<file path="config.mk">
export PLATFORM = ihp-sg13g2
export DESIGN_NAME = rx_ltssm_substate_ctrl
export DESIGN_NICKNAME = d
export VERILOG_FILES = /design/src/rtl/rx_ltssm_pkg.sv /design/src/rtl/rx_ltssm_timeout_timer.sv /design/src/rtl/rx_ltssm_substate_ctrl.sv
export SDC_FILE = /design/constraint.sdc
export NUM_CORES = 1
export LEC_CHECK = 0
export BUFFER_PORTS_ARGS = -buffer_cell sg13g2_buf_2
export CAP_MARGIN = 5
export CORE_MARGIN = 35
export CORE_UTILIZATION = 30
export DETAILED_ROUTE_END_ITERATION = 7
export PLACE_DENSITY = 0.46
export SETUP_SLACK_MARGIN = 0.4
export SLEW_MARGIN = 0
export SYNTH_ARGS = -nofsm -noshare
export SYNTH_HDL_FRONTEND = slang
export SYNTH_SLANG_ARGS = --single-unit
</file>
<file path="constraint.sdc">
create_clock -name clk -period 2.3 [get_ports clk]
set_input_delay 0.575 -clock clk [delete_from_list [all_inputs] [get_ports clk]]
set_output_delay 0.575 -clock clk [all_outputs]
set_load 0.005 [all_outputs]
</file>
<file path="src/rtl/rx_ltssm_pkg.sv">
// Shared types for the RX LTSSM substate evaluator: substate codes,
// evaluator FSM states and the per-substate requirement table.
package rx_ltssm_pkg;

    typedef enum logic [3:0] {
        DETECT_QUIET   = 4'd0,
        DETECT_ACTIVE  = 4'd1,
        POLLING_ACTIVE = 4'd2,
        POLLING_CONFIG = 4'd3,
        CFG_LW_START   = 4'd4,
        CFG_LW_ACCEPT  = 4'd5,
        CFG_LN_WAIT    = 4'd6,
        CFG_LN_ACCEPT  = 4'd7,
        CFG_COMPLETE   = 4'd8,
        CFG_IDLE       = 4'd9,
        L0             = 4'd10
    } substate_e;

    typedef enum logic [1:0] {
        ST_IDLE,
        ST_ARM,
        ST_COUNT,
        ST_DONE
    } state_e;

    localparam int UNITS_W = 6;

    typedef struct packed {
        logic               valid;
        logic [4:0]         os_req;
        logic [UNITS_W-1:0] units;
        logic [3:0]         pass_exit;
        logic [3:0]         fail_exit;
    } sub_cfg_t;

    // Codes without an entry come back invalid, which the FSM turns
    // into an immediate fail towards DETECT_QUIET.
    function automatic sub_cfg_t sub_table(input logic [3:0] code);
        sub_cfg_t c;
        c = '0;
        case (code)
            DETECT_QUIET:
                c = '{1'b1, 5'd0, 6'd12, DETECT_ACTIVE, DETECT_ACTIVE};
            DETECT_ACTIVE:
                c = '{1'b1, 5'd0, 6'd0, POLLING_ACTIVE, DETECT_QUIET};
            POLLING_ACTIVE:
                c = '{1'b1, 5'd8, 6'd24, POLLING_CONFIG, DETECT_QUIET};
            POLLING_CONFIG:
                c = '{1'b1, 5'd8, 6'd48, CFG_LW_START, DETECT_QUIET};
            CFG_LW_START:
                c = '{1'b1, 5'd2, 6'd24, CFG_LW_ACCEPT, DETECT_QUIET};
            CFG_LW_ACCEPT:
                c = '{1'b1, 5'd2, 6'd24, CFG_LN_WAIT, DETECT_QUIET};
            CFG_LN_WAIT:
                c = '{1'b1, 5'd2, 6'd2, CFG_LN_ACCEPT, DETECT_QUIET};
            CFG_LN_ACCEPT:
                c = '{1'b1, 5'd2, 6'd24, CFG_COMPLETE, DETECT_QUIET};
            CFG_COMPLETE:
                c = '{1'b1, 5'd8, 6'd24, CFG_IDLE, DETECT_QUIET};
            CFG_IDLE:
                c = '{1'b1, 5'd8, 6'd2, L0, DETECT_QUIET};
            default:
                c = '0;
        endcase
        return c;
    endfunction

endpackage

</file>
<file path="src/rtl/rx_ltssm_timeout_timer.sv">
// Substate timeout timer: UNIT_CYCLES prescaler feeding a saturating
// unit counter. Ports: clk, reset, clear_i, enable_i, units_i, expired_o.
module rx_ltssm_timeout_timer
    import rx_ltssm_pkg::*;
#(
    parameter int UNIT_CYCLES = 1000,
    parameter int TIMER_W     = 24
)(
    input  logic               clk,
    input  logic               reset,
    input  logic               clear_i,
    input  logic               enable_i,
    input  logic [UNITS_W-1:0] units_i,
    output logic               expired_o
);

    logic [TIMER_W-1:0] pre_q;
    logic [UNITS_W-1:0] unit_q;
    logic               last_pre;

    assign last_pre = (pre_q == TIMER_W'(UNIT_CYCLES - 1));

    // Asserted during the cycle that completes units_i*UNIT_CYCLES
    // enabled cycles; zero units means no timeout at all.
    assign expired_o = (units_i != '0) &&
                       (({1'b0, unit_q} + {{UNITS_W{1'b0}}, last_pre})
                        >= {1'b0, units_i});

    always_ff @(posedge clk) begin
        if (reset || clear_i) begin
            pre_q  <= '0;
            unit_q <= '0;
        end else if (enable_i) begin
            if (last_pre) begin
                pre_q <= '0;
                if (unit_q != '1) begin
                    unit_q <= unit_q + 1'b1;
                end
            end else begin
                pre_q <= pre_q + 1'b1;
            end
        end
    end

endmodule

</file>
<file path="src/rtl/rx_ltssm_substate_ctrl.sv">
// RX LTSSM substate evaluator: arms lane checkers, waits for all active
// lanes or timeout, reports pass/fail and next substate.
// Ports: clk/reset, req/substate/num_lanes, os_hit, rx_elec_idle, abort;
// busy, done, pass, exit_to, os_required, os_chk_rst, lane_mask,
// disable_descrambler.
module rx_ltssm_substate_ctrl
    import rx_ltssm_pkg::*;
#(
    parameter int MAXLANES    = 16,
    parameter int UNIT_CYCLES = 1000,
    parameter int TIMER_W     = 24
)(
    input  logic                      clk,
    input  logic                      reset,
    input  logic                      req,
    input  logic [3:0]                substate,
    input  logic [$clog2(MAXLANES):0] num_lanes,
    input  logic [MAXLANES-1:0]       os_hit,
    input  logic                      rx_elec_idle,
    input  logic                      abort,
    output logic                      busy,
    output logic                      done,
    output logic                      pass,
    output logic [3:0]                exit_to,
    output logic [4:0]                os_required,
    output logic [MAXLANES-1:0]       os_chk_rst,
    output logic [MAXLANES-1:0]       lane_mask,
    output logic                      disable_descrambler
);

    localparam int LW = $clog2(MAXLANES) + 1;

    state_e              state_q, state_d;
    logic [3:0]          sub_q, sub_d;
    logic [MAXLANES-1:0] mask_q, mask_d;
    sub_cfg_t            cfg_q, cfg_d;
    logic                pass_q, pass_d;
    logic [3:0]          exit_q, exit_d;

    logic [MAXLANES-1:0] mask_calc;
    logic                tmr_clr;
    logic                tmr_en;
    logic                expired;
    logic                ok;

    // Thermometer mask; out-of-range counts give no lanes.
    always_comb begin
        mask_calc = '0;
        for (int i = 0; i < MAXLANES; i++) begin
            mask_calc[i] = (num_lanes <= LW'(MAXLANES)) &&
                           (LW'(i) < num_lanes);
        end
    end

    always_comb begin
        ok = 1'b0;
        if (sub_q == DETECT_QUIET) begin
            ok = !rx_elec_idle;
        end else if (cfg_q.os_req == '0) begin
            ok = 1'b1;
        end else begin
            ok = (mask_q != '0) && ((os_hit & mask_q) == mask_q);
        end
    end

    always_comb begin
        state_d = state_q;
        sub_d   = sub_q;
        mask_d  = mask_q;
        cfg_d   = cfg_q;
        pass_d  = pass_q;
        exit_d  = exit_q;
        tmr_clr = 1'b0;
        tmr_en  = 1'b0;
        unique case (state_q)
            ST_IDLE: begin
                if (req) begin
                    sub_d   = substate;
                    mask_d  = mask_calc;
                    cfg_d   = sub_table(substate);
                    state_d = ST_ARM;
                end
            end
            ST_ARM: begin
                tmr_clr = 1'b1;
                state_d = ST_COUNT;
            end
            ST_COUNT: begin
                tmr_en = 1'b1;
                if (abort) begin
                    state_d = ST_IDLE;
                end else if (!cfg_q.valid || expired) begin
                    pass_d  = 1'b0;
                    exit_d  = cfg_q.fail_exit;
                    state_d = ST_DONE;
                end else if (ok) begin
                    pass_d  = 1'b1;
                    exit_d  = cfg_q.pass_exit;
                    state_d = ST_DONE;
                end
            end
            ST_DONE: begin
                state_d = ST_IDLE;
            end
        endcase
    end

    always_ff @(posedge clk) begin
        if (reset) begin
            state_q <= ST_IDLE;
            sub_q   <= '0;
            mask_q  <= '0;
            cfg_q   <= '0;
            pass_q  <= 1'b0;
            exit_q  <= '0;
        end else begin
            state_q <= state_d;
            sub_q   <= sub_d;
            mask_q  <= mask_d;
            cfg_q   <= cfg_d;
            pass_q  <= pass_d;
            exit_q  <= exit_d;
        end
    end

    rx_ltssm_timeout_timer #(
        .UNIT_CYCLES (UNIT_CYCLES),
        .TIMER_W     (TIMER_W)
    ) u_timer (
        .clk       (clk),
        .reset     (reset),
        .clear_i   (tmr_clr),
        .enable_i  (tmr_en),
        .units_i   (cfg_q.units),
        .expired_o (expired)
    );

    assign busy        = (state_q != ST_IDLE);
    assign done        = (state_q == ST_DONE);
    assign pass        = pass_q;
    assign exit_to     = exit_q;
    assign os_required = cfg_q.os_req;
    assign lane_mask   = mask_q;
    // Unused lanes stay in reset while counting.
    assign os_chk_rst  = (state_q == ST_COUNT) ? ~mask_q : '1;
    assign disable_descrambler = busy && (sub_q < 4'd4);

endmodule

</file>
<file path="ihp-sg13g2_excerpts/config.mk">
# Excerpt of ihp-sg13g2/config.mk
# The design's config.mk overrides what is set with ?=.
export DONT_USE_CELLS += \
sg13g2_lgcp_1 \
sg13g2_sighold \
sg13g2_slgcp_1 \
sg13g2_dfrbp_2
export CORE_MARGIN ?= 17.5
export PLACE_DENSITY ?= 0.65
export MIN_ROUTING_LAYER    ?= Metal2
export MAX_ROUTING_LAYER    ?= Metal5
</file>
<file path="ihp-sg13g2_excerpts/tech.lef">
# Excerpt of ihp-sg13g2/lef/sg13g2_tech.lef
LAYER Metal2
  TYPE ROUTING ;
  DIRECTION VERTICAL ;
  PITCH 0.48 ;
  WIDTH 0.20 ;
END Metal2
LAYER Metal3
  TYPE ROUTING ;
  DIRECTION HORIZONTAL ;
  PITCH 0.42 ;
  WIDTH 0.20 ;
END Metal3
LAYER Metal4
  TYPE ROUTING ;
  DIRECTION VERTICAL ;
  PITCH 0.48 ;
  WIDTH 0.20 ;
END Metal4
LAYER Metal5
  TYPE ROUTING ;
  DIRECTION HORIZONTAL ;
  PITCH 0.42 ;
  WIDTH 0.20 ;
END Metal5
# Excerpt of ihp-sg13g2/lef/sg13g2_stdcell.lef
SITE CoreSite
  CLASS CORE ;
  SIZE 0.48 BY 3.78 ;
END CoreSite
</file>
<file path="ihp-sg13g2_excerpts/setRC.tcl">
# Excerpt of ihp-sg13g2/setRC.tcl
# kohm/um and pF/um, for estimates until the routed wires are extracted.
set_layer_rc -layer Metal2 -resistance 2.53519E-03 -capacitance 1.69121E-04
set_layer_rc -layer Metal3 -resistance 1.54329E-03 -capacitance 1.82832E-04
set_layer_rc -layer Metal4 -resistance 6.31424E-04 -capacitance 1.66454E-04
set_layer_rc -layer Metal5 -resistance 6.84051E-04 -capacitance 8.57431E-05
set_wire_rc -signal -resistance 2.07259E-03 -capacitance 1.73072E-04
set_wire_rc -clock -resistance 2.48603E-03 -capacitance 1.44812E-04
</file>
<file path="ihp-sg13g2_excerpts/cells.lib">
/* Excerpt of the cell library that the flow read, with its values unchanged. It holds, for a
   selection of cell families, the type with the most total area after synthesis (run 1). It also
   covers part of the worst setup path after layout (run 1). Some of that path's arcs have their
   delay table, with only the index points near the path's slews and loads. Everything else is left
   out. */
/* ihp-sg13g2/lib/sg13g2_stdcell_typ_1p20V_25C.lib */
library (sg13g2_stdcell_typ_1p20V_25C) {
  delay_model : table_lookup;
  capacitive_load_unit (1,pf);
  leakage_power_unit : "1pW";
  time_unit : "1ns";
  voltage_unit : "1V";
  input_threshold_pct_fall : 50;
  input_threshold_pct_rise : 50;
  nom_temperature : 25;
  nom_voltage : 1.2;
  output_threshold_pct_fall : 50;
  output_threshold_pct_rise : 50;
  slew_lower_threshold_pct_fall : 20;
  slew_lower_threshold_pct_rise : 20;
  slew_upper_threshold_pct_fall : 80;
  slew_upper_threshold_pct_rise : 80;
  operating_conditions (sg13g2_stdcell_typ_1p20V_25C) {
    process : 1;
    temperature : 25;
    voltage : 1.2;
  }
  lu_table_template (TIMING_DELAY_7x7ds1) {
    variable_1 : input_net_transition;
    variable_2 : total_output_net_capacitance;
  }
  cell (sg13g2_a21oi_2) {
    area : 14.5152;
    pin (Y) {
      direction : "output";
      function : "!((A1*A2)+B1)";
      timing () {
        related_pin : "A1";
        timing_sense : negative_unate;
        timing_type : combinational;
        cell_rise (TIMING_DELAY_7x7ds1) {
          index_1 ("0.0186, 0.0966");
          index_2 ("0.001, 0.0468, 0.078");
          values ( \
            "0.0426892, 0.17852, 0.269002", \
            "0.0672979, 0.210893, 0.301835" \
          );
        }
      }
    }
    pin (A1) {
      direction : "input";
      capacitance : 0.00581304;
    }
    pin (A2) {
      direction : "input";
      capacitance : 0.00608028;
    }
    pin (B1) {
      direction : "input";
      capacitance : 0.00564011;
    }
  }
  cell (sg13g2_buf_4) {
    area : 14.5152;
    pin (X) {
      direction : "output";
      function : "A";
      timing () {
        related_pin : "A";
        timing_sense : positive_unate;
        timing_type : combinational;
        cell_fall (TIMING_DELAY_7x7ds1) {
          index_1 ("0.0186, 0.0966, 0.174");
          index_2 ("0.001, 0.0936, 0.156");
          values ( \
            "0.0624446, 0.126646, 0.162059", \
            "0.0998451, 0.165055, 0.200625", \
            "0.124525, 0.191821, 0.227359" \
          );
        }
      }
    }
    pin (A) {
      direction : "input";
      capacitance : 0.00370215;
    }
  }
  cell (sg13g2_dfrbpq_1) {
    area : 48.9888;
    cell_leakage_power : 510.516;
    pin (Q) {
      direction : "output";
      function : "IQ";
      timing () {
        related_pin : "CLK";
        timing_sense : non_unate;
        timing_type : rising_edge;
        cell_fall (TIMING_DELAY_7x7ds1) {
          index_1 ("0.0186, 0.0966");
          index_2 ("0.001, 0.0234");
          values ( \
            "0.154285, 0.209118", \
            "0.191894, 0.246853" \
          );
        }
      }
    }
    pin (CLK) {
      direction : "input";
      capacitance : 0.00276968;
    }
    pin (D) {
      direction : "input";
      capacitance : 0.00141962;
    }
    pin (RESET_B) {
      direction : "input";
      capacitance : 0.00508666;
    }
    ff (IQ,IQN) {
      clear : "RESET_B'";
      clocked_on : "CLK";
      next_state : "D";
    }
  }
  cell (sg13g2_nand2_1) {
    area : 7.2576;
    cell_leakage_power : 81.2456;
    pin (Y) {
      direction : "output";
      function : "!(A*B)";
    }
    pin (A) {
      direction : "input";
      capacitance : 0.00288593;
    }
    pin (B) {
      direction : "input";
      capacitance : 0.00297812;
    }
  }
  cell (sg13g2_nor2_1) {
    area : 7.2576;
    cell_leakage_power : 82.9235;
    pin (Y) {
      direction : "output";
      function : "!(A+B)";
    }
    pin (A) {
      direction : "input";
      capacitance : 0.00304068;
    }
    pin (B) {
      direction : "input";
      capacitance : 0.00291906;
    }
  }
  cell (sg13g2_nor4_2) {
    area : 21.7728;
    pin (Y) {
      direction : "output";
      function : "!(A+B+C+D)";
      timing () {
        related_pin : "B";
        timing_sense : negative_unate;
        timing_type : combinational;
        cell_rise (TIMING_DELAY_7x7ds1) {
          index_1 ("0.0186, 0.0966");
          index_2 ("0.001, 0.0468");
          values ( \
            "0.106402, 0.381209", \
            "0.131772, 0.407908" \
          );
        }
      }
    }
    pin (A) {
      direction : "input";
      capacitance : 0.00575888;
    }
    pin (B) {
      direction : "input";
      capacitance : 0.00571716;
    }
    pin (C) {
      direction : "input";
      capacitance : 0.00567206;
    }
    pin (D) {
      direction : "input";
      capacitance : 0.00553397;
    }
  }
  cell (sg13g2_xnor2_1) {
    area : 14.5152;
    cell_leakage_power : 194.767;
    pin (Y) {
      direction : "output";
      function : "!(A^B)";
    }
    pin (A) {
      direction : "input";
      capacitance : 0.00562179;
    }
    pin (B) {
      direction : "input";
      capacitance : 0.00508831;
    }
  }
}
</file>
# The excerpt's cells in the synthesized netlist (run 1)

Instances and area:

| library cell                  | count | area of all instances (µm²) |
|---|---|---|
| dfrbpq_1                      | 69    | 3380.2 |
| nor2_1                        | 71    | 515.3 |
| nand2_1                       | 52    | 377.4 |
| xnor2_1                       | 16    | 232.2 |
| nor4_2                        | 6     | 130.6 |
| buf_4                         | 5     | 72.6 |
| a21oi_2                       | 2     | 29.0 |
| types not in the excerpt (31) | 268   | 2706.6 |
| all cells                     | 489   | 7444.0 |

# Slew, load and delay along the final worst setup path (run 1)

Loads are pin plus wire capacitance. Wire resistance can move a delay away from a plain table lookup.

Path kind: reg2reg
Clock arrival at the launching flip-flop: 0.2927 ns

Arcs:

| library cell | pins     | edges        | input wire delay (ns) | slew at the input (ns) | load capacitance (pF) | arc delay (ns) | arrival at the output (ns) |
|---|---|---|---|---|---|---|---|
| dfrbpq_1     | CLK -> Q | rise -> fall | 0.0000                | 0.0272                 | 0.0208                | 0.2068         | 0.4996 |
| nor4_2       | A -> Y   | fall -> rise | 0.0002                | 0.0716                 | 0.0148                | 0.2113         | 0.7110 |
| nand4_1      | A -> Y   | rise -> fall | 0.0003                | 0.1809                 | 0.0043                | 0.1324         | 0.8438 |
| buf_4        | A -> X   | fall -> fall | 0.0000                | 0.1065                 | 0.0221                | 0.1178         | 0.9616 |
| nor4_2       | B -> Y   | fall -> rise | 0.0004                | 0.0334                 | 0.0090                | 0.1594         | 1.1214 |
| mux2_1       | S -> X   | rise -> fall | 0.0001                | 0.1365                 | 0.0052                | 0.1955         | 1.3170 |
| a221oi_1     | A1 -> Y  | fall -> rise | 0.0001                | 0.0410                 | 0.0094                | 0.1905         | 1.5076 |
| o21ai_1      | A1 -> Y  | rise -> fall | 0.0001                | 0.1804                 | 0.0050                | 0.1115         | 1.6192 |
| buf_4        | A -> X   | fall -> fall | 0.0000                | 0.0652                 | 0.0437                | 0.1142         | 1.7334 |
| a21oi_2      | A1 -> Y  | fall -> rise | 0.0009                | 0.0477                 | 0.0141                | 0.0916         | 1.8259 |
| o21ai_1      | A1 -> Y  | rise -> fall | 0.0001                | 0.0953                 | 0.0054                | 0.0932         | 1.9193 |

Data arrival time: 1.9194 ns
Data required time: 2.4685 ns
Slack: 0.5492 ns

==> results summary, run 1 <==
The stage delay of the slowest cell on the critical path is 0.21 ns. Counting every sink on the clock net gives 69. No sink is reached through more buffers than the 2 on the longest clock path. At the worst endpoint, the required time is 2.47 ns. The first routing iteration left 194 violations.

The total global-route track usage came out at 4.295%. The remaining max-slew budget at the tightest pin came out at 87.29%. Leaving out fill and tap cells, the most frequent cell in the layout is buf_2.

The number of global-route vias before repair came out at 3643. The pin count of the biggest net entering global routing is 17. Dividing the detail-routed wire length by the instance count gives 25.17 um. After detailed routing, the number of vias per cell comes to 5.389.

The count of pins on the block boundary is 75. In this run the worst hold path is classified as reg2reg. Combinational logic is responsible for 6.7% of the overall power. The filler cells instantiated in the layout total 1558.

The number of hold violations in the final report came out at 0. The number of max-slew violations in the final report was 0. The worst clock skew is 0.001883 ns. The cell area power density is 371.8 nW/um^2. The H-tree was split into 4 levels.

The kind of launch point of the worst setup path is a register. The max-fanout violation count is 1. The share of total power in the clock network came out at 43.4%. The die height came out at 227.5 um. The internal power summed over all cells is 2824 uW. Of all cell types, the one taking the most synthesized area is dfrbpq_1. The leftover overflow at the end of global routing came out at 0.

The checks that failed: max-fanout violations. By area the synthesized netlist is led by dfrbpq_1 (45%), nor2_1 (6.9%), nand2_1 (5.1%). The worst hold slack came out at 0.2997 ns.

The run finished, with violations left. The worst setup path is of the reg2reg kind. The count of buffers added on input and output ports is 71.

In the layout the commonest cells are buf_2 (75), nor2_1 (71), dfrbpq_1 (69), tiehi (69), nand2_1 (52). The maximum resistive drop on vdd came out at 4.414 mV. The switching power total is 593.3 uW. The wire length of the first global-routing pass came out at 24870 um. The routed design could run at a clock period as short as 1.751 ns.

The finished layout holds 650 standard cells, fillers aside. Data on the critical path arrives at its endpoint at 1.92 ns. STA classifies the critical path endpoint as a register.

The reg2reg setup slack is 0.55 ns. After clock tree synthesis, the clock-pin slew on the worst setup and hold paths is 0.03 ns. The die footprint is 51770 um^2. The region available for standard cell placement spans 23800 um^2.

The number of instances in the synthesized netlist is 489. For the final routed database, the setup TNS stands at 0 ns. The mean instance size in the synthesized netlist is 15.22 um^2.

The post-route DRC violation count is 0. The number of standard-cell rows in the floorplan came out at 40. The area growth from synthesis to final layout came out at 23.49%. Setup violations remaining at the end of the flow were counted as 0. The number of buffers added by the clock tree synthesis step came out at 17. The net switching fraction of the power is 17.36%. The portion of the clock cycle consumed by the worst path in the final layout came out at 76.12%. The first detailed-routing pass ran for 4 iterations.

The total number of vias is 3503. The buffering stage count on the worst path with inverters included is 2. The highest achievable clock rate came out at 571.2 MHz.

The cell sitting at the root of the clock tree is a buf_8. The number of tap instances is 0. The insertion delay to the later sink of the worst-skew pair came out at 0.29 ns. The cell count after placement is 614. For this run, the number of Yosys warnings is 1. Max-cap violations in this run came to 0.

The global placement routability congestion came out at 0.4840. The cell area after synthesis is 7444 um^2. Sequential cells account for 49.9% of the total power. The number of nets in the layout is 671. The initial standard-cell utilization of the core is 31.27%. In this run, post-CTS hold repair placed 0 buffers. The post-route standard cell area excluding fillers is 9194 um^2.

The family with the most delay on the worst path is simple AND/OR/NAND/NOR gates. The slew at the pin with the worst max-slew slack is 0.3186 ns. The sum of net half-perimeters after detailed placement is 13210 um.

Of all nets on the critical path, the largest fanout is 8. Once detail routing completed, the nets flagged for antenna violations numbered 0. The number of antenna diodes in the final layout is 0. Setup repair after global routing left no endpoint under its margin. The chip width came out at 227.5 um.

The post-route total power came out at 3418 uW. The leakage power total is 0.9465 uW. TritonCTS built the clock tree. The sequential area share after synthesis is 45.41%. The share of the synthesized area in the top cell type came out at 45.41%. Counting flops and latches in the post-synthesis netlist gives 69.

The number of antenna violations at the first check in global routing was 0. The number of distinct library cell variants in the gate-level netlist after synthesis came out at 38. The ratio of cells with drive above 1 in the final layout came out at 16.77%. Summing all placed instances gives a cell area of 8290 um^2. The signal on the critical path passes through nor4_2 -> nand4_1 -> buf_4 -> nor4_2 -> mux2_1 -> a221oi_1 -> o21ai_1 -> buf_4 -> a21oi_2 -> o21ai_1. The standard cell with the maximum stage delay on the critical path is dfrbpq_1. The routed wire length is 16360 um.
==> kinds of logic (layout without fill, tap and decap cells) <==
group,Yosys count,after routing,synth area share [%]
AOI/OAI and AO/OA,74,74,10.38
xor gates and xnor gates,29,29,5.655
buffers and inverters,72,163,8.848
DFF,69,69,45.41
muxes,4,4,0.9750
other,2,72,0.1950
and+or+nand+nor,239,239,28.54
==> path summary, 6_finish.rpt <==
| check | from | endpoint | depth (start not counted) |
|---|---|---|---|
| min reg2reg | exit_to[1]$_SDFFE_PP0P_ | exit_to[1]$_SDFFE_PP0P_ | 2 |
| max reg2reg | u_timer.pre_q[3]$_SDFFE_PP0P_ | exit_to[2]$_SDFFE_PP0P_ | 10 |
| min | exit_to[1]$_SDFFE_PP0P_ | exit_to[1]$_SDFFE_PP0P_ | 2 |
| max | u_timer.pre_q[3]$_SDFFE_PP0P_ | exit_to[2]$_SDFFE_PP0P_ | 10 |
==> tightest hold or removal path: stages, from the launching register on <==
cell      delay, ns
dfrbpq_1       0.17
nand2b_1       0.04
o21ai_1        0.05
==> cells in the mapped netlist <==
cell and instances:
a21oi_1 25, xnor2_1 16, tiehi 1, or2_2 1, nor3_1 13, buf_4 5, nor2b_1 10, and3_1 3
nor2b_2 1, dfrbpq_1 69, and4_2 1, nor3_2 2, nand2_1 52, mux2_1 4, a221oi_1 10, a21o_1 3
or2_1 7, nand3b_1 1, a21oi_2 2, nor4_1 14, nand3_1 14, and4_1 1, nor2_1 71, buf_1 28
inv_1 30, xor2_1 13, a22oi_1 14, nor4_2 6, buf_2 1, and2_1 11, nand2b_1 19, or4_1 2
buf_8 7, tielo 1, or3_1 1, nand4_1 9, o21ai_1 20, buf_16 1
==> sequential cells by signal (all words and copies together), names as in the netlist <==
| signal | count |
|---|---|
| lane_mask | 16 |
| exit_to | 4 |
| os_required | 2 |
| sub_q | 4 |
| u_timer.unit_q | 6 |
| state_q | 2 |
| pass | 1 |
| cfg_q | 10 |
| u_timer.pre_q | 24 |
==> final cells by class <==
class	instances	area, um^2	area share [%]
multi-input combinational	346	3391	36.89
timing repair buffer	105	927.2	10.08
clock inverter	11	59.88	0.6513
sequential	69	3380	36.77
tie	72	522.5	5.684
clock buffer	17	749.3	8.151
inverter	30	163.3	1.776
==> routing by layer <==
metal   vias up  track usage (%)  routed length [um]
Metal5        -                0                   0
Metal4        0                0                 138
Metal3       40            6.191                6154
Metal2     1532            11.55               10070
Metal1     1931                -                   -
==> repair_timing <==
item                                    4_1_cts  5_1_grt
pin swaps                                     2        7
hold endpoints to repair                      0        0
gates resized for setup                       2        4
setup buffers                                 3        5
endpoints found under the setup margin       12       13
==> power by group through the flow <==
stage | clock network (uW) | logic (uW) | registers (uW)
final | 1480 | 227 | 1710
after global routing | 1580 | 258 | 1710
after CTS | 1520 | 224 | 1710
after detailed placement | 0 | 222 | 1720
after global placement | 0 | 222 | 1720
after floorplan | 0 | 148 | 1710
==> stage by stage <==
| stage | setup slack (ns) | util, % |
|---|---|---|
| after floorplan | 0.6547 | - |
| after global placement | 0.2913 | 34.82 |
| after detailed placement | 0.2312 | 34.82 |
| after CTS | 0.4403 | 38.39 |
| after global routing | 0.3823 | 38.62 |
| final | 0.5492 | 38.62 |
Note: power is estimated with default switching activity, not from simulation.
==> run 2: changes to the inputs <==
PLACE_DENSITY = 0.48   (was 0.46)
clock period = 1.6 ns   (was 2.3 ns; I/O delays follow)
==> run 2 against run 1 <==
The run ends with max-fanout violations, negative setup slack unresolved; sequential cell count is the same; register-to-register slack lost 0.64 ns; worst setup slack lost 0.64 ns; via count grew 10%; sequential power grew 43%; critical path depth grew 2; utilization grew 5.5 points; combinational power grew 93%; largest power group unchanged; highest routed layer unchanged.
==> results summary, run 2 (synthesis results as in run 1) <==
Leaving out fill and tap cells, the most frequent cell in the layout is buf_2. The post-route standard cell area excluding fillers came out at 10500 um^2. Along the worst hold path, the cell count comes to 2.

The detail route stage leaves a number of antenna-violating nets equal to 0. The maximum fanout along the worst path is 7. Global routing used 4.652% of the available tracks across all layers.

The number of hold violations in the final report is 0. Of the total power, the share spent switching nets is 18.01%. The remaining max-slew budget at the tightest pin is 90.56%.

Dividing the detail-routed wire length by the instance count gives 23.66 um. The combinational fraction of design power came out at 8.6%. The count of pins on the block boundary came out at 75. The flow ran to the end, but the final reports show violations.

For this design the static power due to leakage is 0.8820 uW. The clock tree root buffer cell is buf_8. The total overflow left after global routing is 0.

The wire length of the first global-routing pass came out at 26990 um. The number of cells on the worst reg-to-reg path is 12. In the layout the commonest cells are buf_2 (94), buf_1 (88), tiehi (69), dfrbpq_1 (62), nor2_1 (56). The global placement routability congestion came out at 0.4888.

Clock tree synthesis found a total of 69 sinks. The number of antenna violations at the first check in global routing is 0. The final setup violation count came out at 6. In this run the cell area measured after placement is 8883 um^2. At the pin with the least slew margin, the transition time is 0.2367 ns.

The detailed router's first-iteration violation count came out at 127. The largest buffer count on any clock path came out at 2. The worst register-to-register path ends at pass$_SDFFE_PP0P_. VDD sags by at most 6.410 mV. The number of global-route vias before repair is 4052. STA puts the critical path data required time at 1.77 ns. The number of flip-flops under the largest register name came out at 24. The cell area power density came out at 483.4 nW/um^2. After filler insertion, the fill cell instance count of the layout stands at 1527. The number of levels the H-tree was split into came out at 4. The max-fanout violation count is 1. Max-cap violations in this run came to 0. Measured along the x axis, the die boundary spans 227.5 um. The highest achievable clock rate is 590.0 MHz. The post-route DRC violation count came out at 0. The final route contains 3868 vias. More flip-flops sit in one register than any other, and that register is u_timer.pre_q. The insertion delay to the later sink of the worst-skew pair came out at 0.30 ns. The worst setup margin is -0.09496 ns.

The reg2reg setup slack is -0.09 ns. The switching power total is 913.5 uW. The net count of the finished layout is 764. The worst setup path is captured at a register. TritonCTS built the clock tree. The worst clock skew is 0.005784 ns. The core region area came out at 23800 um^2.

The share of total power in the clock network came out at 43.2%. The sum of net half-perimeters after detailed placement is 13760 um. The number of diodes is 0. The pin count of the biggest net entering global routing came out at 17. The worst hold slack is 0.3013 ns. The number of detailed-routing iterations run before antenna repair is 4. The die footprint came out at 51770 um^2. The routed wire length is 17670 um. The final reports fail on max-fanout violations, negative setup slack.

Clock-pin slew was measured on the worst setup and hold paths at 0.03 ns. The die height came out at 227.5 um. The critical path in this run is classified as reg2reg. Of the cells placed in the final design, the portion with a size suffix greater than 1 is 26.77%. The post-route total power is 5074 uW. In this run the critical register-to-register path is launched from u_timer.pre_q[21]$_SDFFE_PP0P_.

The design received a total of 0 well taps at floorplan. At the worst endpoint, the arrival time is 1.86 ns. The path class of the tightest hold or removal check is reg2reg. The post-layout minimum cycle time came out at 1.695 ns. The share of total power in sequential cells came out at 48.1%. The number of port buffers came out at 71.

Cell internal power was estimated by the tool at 4159 uW. The number of max-slew violations in the final report is 0. The critical path starts at u_timer.pre_q[21]$_SDFFE_PP0P_. From synthesis to final layout, the design area changed by 40.99%. The initial standard-cell utilization of the core came out at 31.27%. The termination of the worst setup path is pass$_SDFFE_PP0P_. The portion of the clock cycle consumed by the worst path in the final layout is 105.9%. The worst setup path is launched from a register.

The number of standard-cell rows in the floorplan came out at 40. The number of buffers added by the clock tree synthesis step is 17. The average via count per standard cell is 5.178. Setup repair after global routing could not meet its margin everywhere.
## run 2: timing repair
item                                    CTS  global route
setup buffers                            15            17
endpoints found under the setup margin   62            73
hold buffers                              0             0
pin swaps                                27            17
resized for setup                        64            37
## run 2: metal layers
metal	GRT usage, %	wire, um	vias to the layer above
Metal1	-	-	2124
Metal2	12.47	10760	1695
Metal3	6.648	6627	49
Metal4	0.1167	283	0
Metal5	0	0	-
## run 2: area by class of cell
cell class | instances | area [um^2] | share of cell area [%]
clock buffer | 21 | 778.4 | 7.416
clock inverter | 11 | 59.88 | 0.5704
tie | 72 | 522.5 | 4.978
sequential | 69 | 3393 | 32.33
timing repair buffer | 198 | 1976 | 18.82
multi-input combinational | 346 | 3602 | 34.31
inverter | 30 | 165.1 | 1.573
## run 2: how the worst min path moves through the flow
stage	start	slack [ns]	end
2_1_floorplan	cfg_q[5]$_SDFFE_PP0P_	0.27	exit_to[1]$_SDFFE_PP0P_
4_1_cts	cfg_q[7]$_SDFFE_PP0P_	0.31	exit_to[3]$_SDFFE_PP0P_
3_3_place_gp	cfg_q[7]$_SDFFE_PP0P_	0.29	exit_to[3]$_SDFFE_PP0P_
5_1_grt	substate[3]	0.32	sub_q[3]$_SDFFE_PP0P_
6_report	cfg_q[5]$_SDFFE_PP0P_	0.30	exit_to[1]$_SDFFE_PP0P_
3_5_place_dp	cfg_q[7]$_SDFFE_PP0P_	0.29	exit_to[3]$_SDFFE_PP0P_
## run 2: through the flow
stage	TNS (ns)	setup WS, ns	utilization, %	cells
4_1_cts	-0.4116	-0.09294	42.76	730
3_3_place_gp	-0.6806	-0.1347	37.32	683
6_report	-0.5074	-0.09496	44.09	747
3_5_place_dp	-0.8704	-0.1823	37.32	683
2_1_floorplan	0	0.03748	-	559
5_1_grt	-2.187	-0.2009	44.09	747
## run 2: critical path, stage by stage, from the launching register on
cell and delay (ns):
dfrbpq_2 0.19, nor4_2 0.18, buf_1 0.11, nand2_1 0.08
buf_1 0.10, or4_1 0.19, a22oi_1 0.11, nand4_1 0.12
o21ai_1 0.16, buf_8 0.12, buf_1 0.08, nor2_2 0.04
nor3_1 0.09
## run 2: power groups by stage
| stage | sequential (uW) | clock [uW] | combinational (uW) |
|---|---|---|---|
| after floorplan | 2460 | 0 | 215 |
| after global placement | 2460 | 0 | 368 |
| after detailed placement | 2460 | 0 | 370 |
| after CTS | 2440 | 2240 | 414 |
| after global routing | 2450 | 2320 | 487 |
| final | 2440 | 2190 | 438 |
==> run 3: changes to the inputs <==
SKIP_LAST_GASP = 1   (was unset)
==> run 3 against run 2 <==
The run still ends with max-fanout violations, negative setup slack unresolved; hold slack stayed put; sequential cell count is the same; wire length shrank 0.28%; die area stayed put; first-iteration DRC count unchanged; sequential share of layout area rose by 0.33 points; maximum frequency shrank 0.77%; via count down 0.67%; critical endpoint unchanged.
==> results summary, run 3 (synthesis results as in run 1) <==
The worst clock skew came out at 0.005613 ns. The checks that failed: max-fanout violations, negative setup slack. The leftover overflow at the end of global routing came out at 0. The count of fill cells added during filler insertion is 1535. The wire-length estimate of the detail-placed layout is 13760 um.

Setup repair after global routing could not meet its margin everywhere. The total global-route track usage came out at 4.619%. Clock tree synthesis selected as its root buffer the cell buf_8.

The max-fanout violation count came out at 1. The longest clock path from root to sink contains 2 buffers. Dividing total power by cell area gives a power density of 486.0 nW/um^2.

The number of clock sinks is 69. The worst setup path is of the reg2reg kind. The worst hold slack is 0.3013 ns. The average via count per standard cell came out at 5.123. 0 antenna diodes ended up in the layout. The multi-input logic area came out at 3594 um^2. Across all layers, the routed design uses 3842 vias. The ratio of cells with drive above 1 in the final layout is 25.20%. The number of nets in the layout came out at 767. The die covers 51770 um^2. The portion of the clock cycle consumed by the worst path in the final layout is 106.8%. After detailed routing, the number of remaining DRC violations is 0. Leaving out fill and tap cells, the most frequent cells in the layout are buf_1 (100), buf_2 (90), tiehi (69), dfrbpq_1 (62), nor2_1 (56). Ranked by flip-flop count, first place goes to u_timer.pre_q. The core region area came out at 23800 um^2.

The start point of the worst hold path is cfg_q[5]$_SDFFE_PP0P_. The highest achievable clock rate is 585.4 MHz. The number of levels the H-tree was split into is 4. TritonCTS built the clock tree.

75 I/O pins were placed. The initial standard-cell utilization of the core is 31.27%. The die height came out at 227.5 um. The number of flip-flops under the largest register name came out at 24. The worst path required time came out at 1.77 ns.

The leakage power total is 0.8847 uW. The worst setup path is launched from a register. The number of detailed-routing iterations run before antenna repair is 4. The maximum resistive drop on vdd is 6.358 mV. Setup violations remaining at the end of the flow were counted as 6.

The slew at the pin with the worst max-slew slack came out at 0.2391 ns. The max-cap check violation count came out at 0. The clock input transition at the sequential cells of the worst setup and hold paths came out at 0.03 ns. Total power for the finished layout comes to 5051 uW. The register area came out at 3393 um^2.

The floorplan step set the die width to 227.5 um. The post-layout minimum cycle time came out at 1.708 ns. The number of antenna violations at the first check in global routing came out at 0. The worst setup path startpoint is u_timer.pre_q[21]$_SDFFE_PP0P_.

The class of the tightest hold or removal check is reg2reg. The number of global-route vias before repair came out at 4034. The initialized floorplan defines 40 standard-cell rows. The final layout contains routed wiring with a total length of 17620 um. The area growth from synthesis to final layout is 39.58%. The detailed router's first-iteration violation count came out at 127. The number of tap instances came out at 0. The detail route stage leaves a number of antenna-violating nets equal to 0. The flow ran to the end, but the final reports show violations. The maximum fanout along the worst path came out at 7. Dividing the detail-routed wire length by the instance count gives 23.50 um. The wire length of the first global-routing pass came out at 26790 um. The library cell used most frequently in the layout, excluding fill and tap cells, is buf_1. The global placement routability congestion is 0.4888. The number of max-slew violations in the final report is 0.

The hold-fix buffer count after cts came out at 0. The kind of end point of the critical path is a register. The reg-to-reg critical path startpoint is u_timer.pre_q[21]$_SDFFE_PP0P_. The number of port buffers is 71. At the later pin of the worst-skew pair, clock insertion delay measures 0.30 ns. For the worst setup path, the data arrival time is 1.88 ns. The number of clock buffers added by TritonCTS is 17.

The number of hold violations in the final report is 0. The worst setup margin is -0.1082 ns. The remaining max-slew budget at the tightest pin came out at 90.47%. Entering global routing, the biggest net connects 17 pins.
==> run 3: changes by cell type in the layout (fill, tap and decap cells not counted), sizes merged <==
cell / change
buf: +3
==> run 3: final cells by class <==
| cell class | instances | share of cell area, % |
|---|---|---|
| tie | 72 | 5.029 |
| clock inverter | 11 | 0.5762 |
| multi-input combinational | 346 | 34.59 |
| sequential | 69 | 32.65 |
| inverter | 30 | 1.589 |
| clock buffer | 21 | 7.491 |
| timing repair buffer | 201 | 18.07 |
==> run 3: worst paths after layout <==
check        slack (ns)  cells after the start                      end
max               -0.11                     12        pass$_SDFFE_PP0P_
min                0.30                      2  exit_to[1]$_SDFFE_PP0P_
max reg2reg       -0.11                     12        pass$_SDFFE_PP0P_
min reg2reg        0.30                      2  exit_to[1]$_SDFFE_PP0P_
==> run 3: what timing repair did <==
action	4_1_cts	5_1_grt
setup buffers	15	20
gates resized for setup	43	40
pin swaps	24	17
hold endpoints to repair	0	0
setup endpoints to repair	62	69
==> run 3: power breakdown <==
group	switching [uW]	total, uW	internal, uW
Clock	646	2190	1540
Combinational	230	417	187
Sequential	31.9	2440	2410
Total	908	5050	4140
==> run 3: metrics by stage <==
| stage | cell area [um^2] | util, % | std cells | setup WS [ns] | TNS, ns |
|---|---|---|---|---|---|
| 6_report | 10390 | 43.65 | 750 | -0.1082 | -0.5457 |
| 5_1_grt | 10390 | 43.65 | 750 | -0.1999 | -2.237 |
| 4_1_cts | 10050 | 42.23 | 730 | -0.09294 | -0.4116 |
| 3_5_place_dp | 8883 | 37.32 | 683 | -0.1823 | -0.8704 |
| 3_3_place_gp | 8883 | 37.32 | 683 | -0.1347 | -0.6806 |
| 2_1_floorplan | 8000 | - | 559 | 0.03748 | 0 |
==> run 3: critical path, cell delays in order (launching register included) <==
cell	delay, ns
dfrbpq_2	0.19
nor4_2	0.19
buf_1	0.11
nand2_1	0.08
buf_1	0.10
or4_1	0.19
a22oi_1	0.11
nand4_1	0.12
o21ai_1	0.16
buf_8	0.12
buf_1	0.08
nor2_2	0.04
nor3_1	0.09
==> run 3: per-layer routing <==
| layer | up-vias | wire length (um) | GRT usage (%) |
|---|---|---|---|
| Metal1 | 2131 | - | - |
| Metal2 | 1659 | 10650 | 12.29 |
| Metal3 | 52 | 6600 | 6.668 |
| Metal4 | 0 | 374 | 0.1167 |
| Metal5 | - | 0 | 0 |
